File: config.mk
export PLATFORM = ihp-sg13g2
export DESIGN_NAME = demux_scan_ctrl
export DESIGN_NICKNAME = d
export VERILOG_FILES = /design/src/rtl/demux_scan_ctrl.sv
export SDC_FILE = /design/constraint.sdc
export NUM_CORES = 1
export LEC_CHECK = 0
export ABC_AREA = 1
export BUFFER_PORTS_ARGS = -buffer_cell sg13g2_buf_2
export CAP_MARGIN = 10
export CORE_MARGIN = 24
export CORE_UTILIZATION = 50
export CTS_BUF_LIST = sg13g2_buf_16
export DETAILED_ROUTE_END_ITERATION = 7
export GPL_ROUTABILITY_DRIVEN = 0
export PLACE_DENSITY = 0.83
export SLEW_MARGIN = 40
export SYNTH_ARGS = -nofsm -noshare
export SYNTH_HDL_FRONTEND = slang
export SYNTH_SLANG_ARGS = --single-unit
File: constraint.sdc
create_clock -name clk -period 1.1 [get_ports clk]
set_clock_uncertainty 0.15 [all_clocks]
set_input_delay 0.165 -clock clk [delete_from_list [all_inputs] [get_ports clk]]
set_output_delay 0.165 -clock clk [all_outputs]
set_load 0.01 [all_outputs]
File: src/rtl/demux_scan_ctrl.sv
// demux_scan_ctrl
//   Walks a masked set of demux channels in ascending order. Each visited
//   channel gets din held high for dwell+1 cycles with sel parked on it,
//   followed by one quiet GAP cycle before the scan moves on. A one-cycle
//   done pulse closes every accepted scan.
//
// Ports
//   clk    in   rising-edge clock
//   rst    in   asynchronous active-high reset
//   start  in   scan request, sampled only while idle
//   mask   in   [N-1:0] channels to visit (latched at start)
//   dwell  in   [DW-1:0] drive length per channel minus one (latched at start)
//   sel    out  [SIZE-1:0] demux channel select
//   din    out  demux data bit
//   busy   out  scan in progress
//   done   out  one-cycle scan-complete pulse
//
// Every output is a flop loaded from the next-state decode, so the
// outputs always describe the current state with no input-to-output path.
module demux_scan_ctrl #(
    parameter int SIZE = 3,
    parameter int DW   = 4
) (
    input  logic                   clk,
    input  logic                   rst,
    input  logic                   start,
    input  logic [(1<<SIZE)-1:0]   mask,
    input  logic [DW-1:0]          dwell,
    output logic [SIZE-1:0]        sel,
    output logic                   din,
    output logic                   busy,
    output logic                   done
);

    typedef enum logic [2:0] {IDLE, SEEK, DRIVE, GAP, DONE} state_t;

    state_t                 state, state_nxt;
    logic [SIZE-1:0]        idx, idx_nxt;
    logic [DW-1:0]          cnt, cnt_nxt;
    logic [(1<<SIZE)-1:0]   mask_q, mask_nxt;
    logic [DW-1:0]          dwell_q, dwell_nxt;
    logic [SIZE-1:0]        sel_nxt;
    logic                   din_nxt, busy_nxt, done_nxt;
    logic                   last_ch;

    assign last_ch = &idx;

    // State and datapath registers
    always_ff @(posedge clk or posedge rst) begin
        if (rst) begin
            state   <= IDLE;
            idx     <= '0;
            cnt     <= '0;
            mask_q  <= '0;
            dwell_q <= '0;
        end else begin
            state   <= state_nxt;
            idx     <= idx_nxt;
            cnt     <= cnt_nxt;
            mask_q  <= mask_nxt;
            dwell_q <= dwell_nxt;
        end
    end

    // Next-state decode
    always_comb begin
        state_nxt = state;
        idx_nxt   = idx;
        cnt_nxt   = cnt;
        mask_nxt  = mask_q;
        dwell_nxt = dwell_q;
        case (state)
            IDLE: begin
                if (start) begin
                    // idx restarts on any accepted start so an empty scan
                    // reports sel=0 rather than the previous scan's last index
                    idx_nxt = '0;
                    if (mask != '0) begin
                        mask_nxt  = mask;
                        dwell_nxt = dwell;
                        state_nxt = SEEK;
                    end else begin
                        state_nxt = DONE;
                    end
                end
            end
            SEEK: begin
                if (mask_q[idx]) begin
                    cnt_nxt   = dwell_q;
                    state_nxt = DRIVE;
                end else if (last_ch) begin
                    state_nxt = DONE;
                end else begin
                    idx_nxt = idx + SIZE'(1);
                end
            end
            DRIVE: begin
                if (cnt != '0) cnt_nxt = cnt - DW'(1);
                else           state_nxt = GAP;
            end
            GAP: begin
                if (last_ch) begin
                    state_nxt = DONE;
                end else begin
                    idx_nxt   = idx + SIZE'(1);
                    state_nxt = SEEK;
                end
            end
            DONE:    state_nxt = IDLE;
            default: state_nxt = IDLE;
        endcase
    end

    // Output decode from the state being entered
    always_comb begin
        sel_nxt  = idx_nxt;
        din_nxt  = (state_nxt == DRIVE);
        busy_nxt = (state_nxt != IDLE);
        done_nxt = (state_nxt == DONE);
    end

    always_ff @(posedge clk or posedge rst) begin
        if (rst) begin
            sel  <= '0;
            din  <= 1'b0;
            busy <= 1'b0;
            done <= 1'b0;
        end else begin
            sel  <= sel_nxt;
            din  <= din_nxt;
            busy <= busy_nxt;
            done <= done_nxt;
        end
    end

endmodule

Word-level counts from Yosys, hierarchy flattened
Cells that the tools add are included.
Word-level totals
  logic and storage cells: 46
  bits in registers: 25
  output and inout bits: 6
  bits of input ports: 15
Cells by class
  reductions and logical operators: 10
  eq/ne operators: 9
  multiplexer cells: 16
  order comparisons: 1
  add/subtract/negate cells: 2
Operators with widths (number)
  3-bit 2-to-1 mux: 9
  3-bit case mux with 4 select lines: 1
  3-bit AND reduction: 4
  3-bit by 2-bit == test with 1-bit output, second input constant: 3
  3-bit case mux with 3 select lines: 1
  4-bit 2-to-1 mux: 2
  2-bit inequality test, second input constant: 4
  4-bit case mux with 2 select lines: 1
  8-bit nonzero test: 1
  3-bit nonzero test: 2
  3-bit by 4-bit < comparator with 1-bit output, second input constant: 1
  4-bit nonzero test: 1
  4-bit by 1-bit subtractor with 4-bit output, second input constant: 1
  3-bit by 1-bit adder with 3-bit output, second input constant: 1
  1-bit binary-select mux with 3-bit select: 1
  3-bit by 1-bit == test with 1-bit output, second input constant: 1
  3-bit == test, second input constant: 1
  3-bit logical NOT: 1
  2-bit nonzero test: 1
  1-bit 2-to-1 mux: 1

Longest topological paths before layout
Gate-level depths: netlist (run 1).
  depth in word-level cells: 5
  mapped depth: 10
  gate-level depth less buffers: 9

Least setup slack after synthesis (run 1)
OpenSTA, ideal clock, no wires.
  path type: reg-to-reg
  from: register, netlist name sel[0]
  to: register busy
  cell stages (with the launch flop): 11
  path buffers: 1
  data required time: 831 ps
  data arrival time: 867 ps
  library setup time: 119 ps
  slack: -36 ps
  path through: dfrbpq_1 -> buf_16 -> inv_8 -> nand2b_1 -> nand3_1 -> nand2_2 -> nand3_1 -> nand2_2 -> nor2_2 -> nor2_2 -> nand2_2
RTL lines
  to (signal assigned): RTL line 131  | busy <= busy_nxt;
  to (decl): RTL line 31  | output logic busy,

==> impl_metrics.csv, run 1 <==
group,metric,value,unit
global_route,grt_overflow,0,
sta,setup_viol_count_final,18,
floorplan,initial_utilization,53.1,%
sta,worstMarginPinSlew,170,ps
cts,cts_buffer_depth,2,
min_path,hp-start,"dwell[3]",
route,vias,1189,
floorplan,core,4380,um2
synthesis,syn_area,2330,um2
power_and_ir_drop,combPwrFrac,33.5,%
power_and_ir_drop,switching_share,27.2,%
sta,slew_viol_final,0,
floorplan,rows,17,
sta,min_period,1210,ps
placement,post-dp-hpwl,3.22,mm
synthesis,synth.distinct_cells,24,
cts,cts_tree,"done",
critical_path,cpMaxStageDelayCell,"dfrbpq_2",
critical_path,r2r_start,"sel[0]",
route,drt-total-wl,4.82,mm
synthesis,synth_cells,141,
route,drtAntennaViolNets,0,
power_and_ir_drop,p_int,3.14,mW
critical_path,crit_path_max_fanout,8,
route,wl_per_cell,22.6,um
power_and_ir_drop,p_per_area,1390,nW/um2
critical_path,slowest_delay,250,ps
placement,post-place-ws,-154,ps
global_route,grt_max_degree,9,
critical_path,start_kind,"register",
global_route,grt_usage,4.84,%
global_route,grt_pass1_wl,7.34,mm
critical_path,crit_chain,"nand3_1, nand2_1, nor2b_2, nand2_2, nand3_1, nand2b_2, buf_2, a21oi_1",
layout,final_layout_size_suffix_gt1_share,29.1,%
sta,period_share,110,%
min_path,min_path_type,"input pin to register",
floorplan,dieArea,13500,um2
cts,insertion_delay,130,ps
synthesis,ys_warn_count,1,
sta,hold_violations,0,
critical_path,cp.arrival,1070,ps
cts,cts.sinks,24,
critical_path,critPathBufInv,1,
route,drc_errors,0,
layout,diodes,0,
sta,drv_fanout,0,
cts,h-tree-depth,2,
route,dr.pass1.iters,4,
synthesis,syn_nets,156,
layout,syn_to_final_growth,33.4,%
power_and_ir_drop,leakagePower,104,nW
critical_path,end_kind,"register",
cts,hold_buffers,0,
critical_path,startpoint,"sel[0]",
cts,cts.reportedPaths.clkPinSlew,20,ps
critical_path,critPathKind,"register to register",
critical_path,crit_family,"simple AND/OR/NAND/NOR gates",
sta,maxSlewHeadroom,93.2,%
floorplan,tapCellCount,0,
sta,rsz0062_at_grt,"yes",
status,status,"finished, violations left",
synthesis,yosysSeqAreaShare,50.5,%
power_and_ir_drop,pwr-share-clk,21.8,%
power_and_ir_drop,ir_worst_vdd,7.71,mV
critical_path,cp_common_cell,"nand3_1",
floorplan,io-pin-count,21,
sta,setup_ws,-113,ps
power_and_ir_drop,seqPwrFrac,44.7,%
sta,max_freq,824,MHz
layout,fin_nets,227,
job,drv_cap,0,
power_and_ir_drop,p_sw,1.17,mW
placement,port-buffer-count,20,
status,violations,"negative setup slack",
global_route,antenna_found_initial,0,
synthesis,syn_area_per_cell,16.5,um2
synthesis,synth_seq_cells,24,
cts,numCtsBuffers,5,
global_route,grt_pass1_vias,1178,
route,drt_iter0_drc,70,
sta,tns,-1060,ps
critical_path,cp.required,960,ps
floorplan,die_y,116,um
floorplan,die_w,116,um
cts,cts_root_buffer,"buf_16",
route,routed_via_density,5.58,
## what timing repair did
item	in CTS	in global routing
setup buffers	6	6
resized for setup	10	13
setup endpoints to repair	23	24
pin swaps	7	11
## cell usage in the layout (no fill, tap or decap), drive strengths merged
cell type and n:
and2 1, o21ai 12, mux2 7, nor3 4
nand2b 7, nand4 1, nor2 12, a22oi 1
nand3 9, nor2b 6, inv 20, nand2 26
a21o 1, buf 74, dfrbpq 24, a21oi 8
## cell families after synthesis
family	synth area share, %
flops	50.5
buf+inv	10.7
mux	5.46
compound gates	8.81
simple gates	24.5
## power groups by stage
stage | logic, mW | registers (mW) | clock network (mW)
detailed placement | 1.18 | 1.91 | 0
global route | 1.59 | 1.95 | 0.984
CTS | 1.31 | 1.91 | 0.940
finish | 1.44 | 1.92 | 0.938
floorplan | 0.954 | 1.87 | 0
global placement | 1.13 | 1.89 | 0
## routing by layer
metal   routed length [um]  part of all wire [%]  GRT usage [%]
Metal2                2790                    58           12.8
Metal3                1880                    39           6.81
Metal4                 152                   3.2          0.615
Metal5                   0                     0              0
## layout make-up
| cell class | instances | area, um2 |
|---|---|---|
| fill | 204 | 1280 |
| sequential | 24 | 1180 |
| multi-input combinational | 95 | 960 |
| timing repair buffer | 69 | 606 |
| clock buffer | 5 | 227 |
| inverter | 17 | 109 |
| clock inverter | 3 | 16.3 |
## final timing paths
path / end / slack, ps / cells past startpoint
max reg2reg: cnt[2] / -110 / 8
min reg2reg: mask_q[5] / 140 / 2
min in group asynchronous: mask_q[1] / 200 / 2
max: cnt[2] / -110 / 8
max in group asynchronous: din / 390 / 3
min: dwell_q[3] / 60 / 3
## worst reg2reg max path: stages, from the launching register on
cell and delay [ps]:
dfrbpq_2 250, nand3_1 120, nand2_1 60, nor2b_2 40
nand2_2 40, nand3_1 150, nand2b_2 120, buf_2 110
a21oi_1 60
## flip-flops by register name, summed over array words and instances, names as in the netlist
| name | cells |
|---|---|
| busy | 1 |
| cnt | 4 |
| din | 1 |
| done | 1 |
| dwell_q | 4 |
| mask_q | 8 |
| sel | 3 |
| state | 2 |
## Yosys cell counts, drive strengths merged
cell,number,area (um2)
a21o,1,12.7
a21oi,8,72.6
a22oi,1,10.8
and2,1,9.07
buf,5,140
dfrbpq,24,1180
inv,17,109
mux2,7,127
nand2,26,203
nand2b,7,68.9
nand3,9,81.6
nand4,1,10.9
nor2,12,94.3
nor2b,6,58.1
nor3,4,43.5
o21ai,12,109
## stage by stage
step	std cells	hold slack [ps]	util (%)	power (mW)	area, um2
final	213	56.1	70.8	4.31	3100
after global routing	213	69.7	70.8	4.53	3100
after CTS	208	56.4	68.4	4.16	3000
after detailed placement	194	136	60.7	3.09	2660
after global placement	194	132	60.7	3.02	2660
after floorplan	141	117	-	2.82	2330
(Power assumes the default switching activity.)
==> run 2, diff against run 1 <==
- CORE_UTILIZATION: 50 -> 46
- CTS_BUF_LIST: sg13g2_buf_16 -> sg13g2_buf_8
- PLACE_DENSITY: 0.83 -> 0.78
==> impl_metrics.csv, run 2 (synthesis results as in run 1) <==
group,metric,value,unit
sta,max_freq,821,MHz
critical_path,crit_chain,"inv_8, nand3_1, nor2b_2, nand2_2, nand3_1, buf_1, nand2b_2, buf_2, o21ai_1",
layout,nFillCells,247,
sta,drv_fanout,0,
critical_path,cp_common_cell,"nand3_1",
global_route,grt_pass1_wl,6.67,mm
job,drv_cap,0,
min_path,hp-start,"dwell[3]",
critical_path,end_kind,"register",
critical_path,r2r-end,"cnt[0]",
power_and_ir_drop,p_total,3.84,mW
placement,post-dp-hpwl,3.29,mm
layout,largest_register,"mask_q",
critical_path,cp.required,970,ps
cts,cts_buffer_depth,2,
critical_path,cpMaxStageDelayCell,"dfrbpq_2",
route,vias,1117,
floorplan,initial_utilization,48.1,%
critical_path,crit_family,"simple AND/OR/NAND/NOR gates",
sta,maxSlewHeadroom,93.9,%
layout,final_layout_size_suffix_gt1_share,29.7,%
sta,setup_viol_count_final,10,
cts,cts_tree,"done",
global_route,grt_max_degree,9,
global_route,antenna_found_initial,0,
sta,period_share,111,%
cts,numCtsBuffers,5,
route,drt_iter0_drc,87,
route,dr_wl_metal4,215,um
min_path,min_path_type,"input pin to register",
floorplan,tapCellCount,0,
layout,reg.largest.list,"mask_q (8), cnt (4), dwell_q (4)",
floorplan,die_w,119,um
critical_path,critPathKind,"register to register",
critical_path,cp.arrival,1090,ps
route,routed-wl-metal3,1.62,mm
placement,dp_cells,195,
critical_path,slowest_delay,250,ps
sta,setup_ws,-118,ps
critical_path,critPathBufInv,3,
critical_path,start_kind,"register",
global_route,grt_usage,4.27,%
floorplan,io-pin-count,21,
route,dr.pass1.iters,4,
floorplan,core,4830,um2
power_and_ir_drop,leakagePower,136,nW
cts,cts.sinks,24,
route,wl_per_cell,20.3,um
layout,syn_to_final_growth,29.0,%
critical_path,worst_r2r_path_depth,9,
min_path,min_to,"dwell_q[3]",
sta,hold_violations,0,
sta,min_period,1220,ps
layout,seqCellArea,1180,um2
layout,layout_commonest_cell,"buf_1",
layout,largest_register_ff_count,8,
cts,h-tree-depth,2,
critical_path,crit_path_max_fanout,7,
cts,cts.reportedPaths.clkPinSlew,30,ps
route,drtAntennaViolNets,0,
sta,worstMarginPinSlew,152,ps
placement,port-buffer-count,20,
status,violations,"negative setup slack",
sta,rsz0062_at_grt,"yes",
layout,fin_nets,223,
layout,diodes,0,
power_and_ir_drop,p_per_area,1280,nW/um2
min_path,hold_depth,3,
route,wl_metal2,2.40,mm
status,status,"finished, violations left",
critical_path,rrSetupSlack,-120,ps
route,routed.top_layer,"Metal4",
sta,slew_viol_final,0,
layout,final_cells,209,
route,drt-total-wl,4.24,mm
cts,cts_root_buffer,"buf_8",
route,routed_via_density,5.34,
cts,insertion_delay,140,ps
critical_path,r2r_start,"sel[0]",
floorplan,dieArea,14200,um2
layout,multi_input_area,953,um2
global_route,grt_pass1_vias,1104,
route,drc_errors,0,
global_route,grt_overflow,0,
floorplan,die_y,119,um
sta,whs,44.0,ps
floorplan,rows,18,
layout,mostFrequentLayoutCells,"buf_1, buf_2, dfrbpq_1",
power_and_ir_drop,ir_worst_vdd,16.9,mV
[run 2: changes by cell type in the layout (fill, tap and decap cells not counted), sizes merged]
cell / delta
buf: -4
[run 2: timing repair]
| action | in CTS | in global routing |
|---|---|---|
| resized for setup | 5 | 20 |
| gates cloned | 0 | 0 |
| hold buffers | 0 | 0 |
| endpoints found under the setup margin | 22 | 22 |
| pin swaps | 4 | 6 |
| setup buffers | 2 | 4 |
[run 2: layer usage]
layer   GRT usage (%)  vias to the layer above
Metal1              -                      610
Metal5              0                        -
Metal2           11.7                      473
Metal3           6.10                       34
Metal4              0                        0
[run 2: stage by stage]
| stage | setup WS [ps] | setup TNS (ps) | utilization, % | instance area, um2 |
|---|---|---|---|---|
| floorplan | -0.357 | -0.357 | - | 2330 |
| global placement | -62.9 | -840 | 55.4 | 2680 |
| detailed placement | -137 | -1960 | 55.4 | 2680 |
| CTS | -72.9 | -459 | 59.0 | 2850 |
| global route | -204 | -2560 | 62.1 | 3000 |
| finish | -118 | -927 | 62.1 | 3000 |
[run 2: cell type report]
class                           instances  area share [%]
Sequential cell                        24            39.4
Multi-Input combinational cell         95            31.7
Timing Repair Buffer                   65            20.6
Clock buffer                            5            3.93
Inverter                               17            3.81
Clock inverter                          3           0.544
[run 2: worst max-delay path by stage]
stage | startpoint | to | slack, ps | cells after the start
floorplan | sel[0] | busy | -0.4 | 10
global placement | mask[6] | dwell_q[2] | -60 | 8
detailed placement | mask[6] | mask_q[2] | -140 | 10
CTS | sel[0] | busy | -70 | 9
global route | sel[0] | busy | -200 | 10
finish | sel[0] | cnt[0] | -120 | 9
[run 2: power by group]
group	switching (mW)	total, mW	internal [mW]
clock network	0.207	0.550	0.343
registers	0.166	1.91	1.74
logic	0.674	1.38	0.709
[run 2: worst register-to-register path, stage delays in order, from the launching register on]
cell and delay (ps):
dfrbpq_2 250, inv_8 40, nand3_1 40, nor2b_2 110
nand2_2 60, nand3_1 70, buf_1 100, nand2b_2 100
buf_2 110, o21ai_1 70
==> run 3, diff against run 2 <==
- PLACE_DENSITY: 0.78 -> default
- PLACE_DENSITY_LB_ADDON: default -> 0.15
==> impl_metrics.csv, run 3 (synthesis results as in run 1) <==
group,metric,value,unit
status,status,"finished, violations left",
status,violations,"negative setup slack",
cts,numCtsBuffers,5,
sta,tns,-473,ps
placement,port-buffer-count,20,
critical_path,slowest_delay,250,ps
critical_path,cp.arrival,1030,ps
layout,diodes,0,
floorplan,dieArea,14200,um2
power_and_ir_drop,ir_worst_vdd,15.3,mV
sta,slew_viol_final,0,
power_and_ir_drop,p_per_area,1280,nW/um2
route,vias,1102,
floorplan,die_w,119,um
cts,cts_root_buffer,"buf_8",
cts,cts_buffer_depth,2,
sta,max_freq,856,MHz
route,routed_via_density,5.13,
sta,setup_viol_count_final,11,
sta,min_period,1170,ps
layout,final_area,2980,um2
route,dr_wl_metal4,97,um
sta,period_share,106,%
sta,rsz0062_at_grt,"yes",
layout,nFillCells,265,
floorplan,initial_utilization,48.1,%
global_route,grt_overflow,0,
global_route,grt_pass1_vias,1144,
cts,h-tree-depth,2,
placement,placed_cell_area,2700,um2
critical_path,cp.required,960,ps
route,wl_metal2,2.04,mm
route,drt_iter0_drc,55,
route,wl_per_cell,18.8,um
critical_path,crit_family,"simple AND/OR/NAND/NOR gates",
sta,drv_fanout,0,
sta,maxSlewHeadroom,93.5,%
sta,worstMarginPinSlew,163,ps
sta,whs,46.6,ps
layout,mostFrequentLayoutCells,"buf_1, buf_2, dfrbpq_1",
route,routed-wl-metal3,1.91,mm
layout,final_layout_size_suffix_gt1_share,29.3,%
cts,cts_tree,"done",
layout,syn_to_final_growth,28.3,%
job,drv_cap,0,
layout,largest_register_ff_count,8,
global_route,grt_usage,4.21,%
cts,insertion_delay,140,ps
placement,post-place-ws,-132,ps
layout,largest_register,"mask_q",
sta,setup_ws,-68.1,ps
layout,layout_commonest_cell,"buf_1",
global_route,antenna_found_initial,0,
power_and_ir_drop,leakagePower,133,nW
critical_path,critPathBufInv,1,
sta,hold_violations,0,
layout,reg.largest.list,"mask_q (8), cnt (4), dwell_q (4)",
critical_path,start_kind,"register",
route,drc_errors,0,
critical_path,critPathKind,"register to register",
floorplan,rows,18,
route,dr.pass1.iters,4,
critical_path,crit_chain,"nand3_1, nand2_1, nor2b_2, nand2_2, nand3_1, nand2b_2, buf_1, nand2_1, o21ai_1",
critical_path,end_kind,"register",
floorplan,core,4830,um2
route,drt-total-wl,4.04,mm
global_route,grt_pass1_wl,6.57,mm
cts,cts.reportedPaths.clkPinSlew,30,ps
floorplan,io-pin-count,21,
critical_path,crit_path_max_fanout,7,
floorplan,tapCellCount,0,
cts,hold_buffers,0,
layout,fin_nets,229,
layout,fin_util,61.7,%
critical_path,cpMaxStageDelayCell,"dfrbpq_2",
placement,post-dp-hpwl,3.18,mm
cts,cts.sinks,24,
global_route,grt_max_degree,9,
min_path,min_path_type,"input pin to register",
floorplan,die_y,119,um
route,drtAntennaViolNets,0,
[run 3: final timing paths]
| check | start | endpoint | slack, ps | cells after the start |
|---|---|---|---|---|
| max | sel[0] | cnt[3] | -70 | 9 |
| min | dwell[3] | dwell_q[3] | 50 | 3 |
| max reg2reg | sel[0] | cnt[3] | -70 | 9 |
| min reg2reg | mask_q[6] | mask_q[6] | 140 | 2 |
| max in group asynchronous | rst | dwell_q[2] | 420 | 3 |
| min in group asynchronous | rst | dwell_q[3] | 150 | 2 |
[run 3: cell type report]
| type | count | area [um2] | area share (%) |
|---|---|---|---|
| Sequential cell | 24 | 1180 | 39.6 |
| Multi-Input combinational cell | 95 | 956 | 32.0 |
| Timing Repair Buffer | 71 | 602 | 20.2 |
| Clock buffer | 5 | 118 | 3.95 |
| Inverter | 17 | 109 | 3.65 |
| Clock inverter | 3 | 16.3 | 0.547 |
[run 3: metrics by stage]
stage | std cells | power [mW]
6_report | 215 | 3.82
5_1_grt | 215 | 4.07
4_1_cts | 211 | 3.75
3_5_place_dp | 199 | 3.09
3_3_place_gp | 199 | 3.06
2_1_floorplan | 141 | 2.82
[run 3: timing repair]
| action | in CTS | in global routing |
|---|---|---|
| gates resized for setup | 7 | 14 |
| setup buffers | 4 | 4 |
| setup endpoints to repair | 22 | 24 |
| pin swaps | 4 | 5 |
| hold endpoints to repair | 0 | 0 |
[run 3: where the power goes]
part           switching, mW  total, mW  internal, mW
combinational          0.655       1.36         0.702
clock                  0.219      0.563         0.344
sequential             0.157       1.90          1.74
total                   1.03       3.82          2.79
[run 3: worst min-delay path, stage by stage]
cell and delay [ps]:
buf_2 60, nor2_2 50, a21oi_1 30
[run 3: routing by layer]
layer	up-vias	part of all wire [%]	global-route usage (%)
Metal5	-	0	0
Metal4	0	2.4	0.0335
Metal3	15	47	7.27
Metal2	470	50	9.82
Metal1	617	-	-
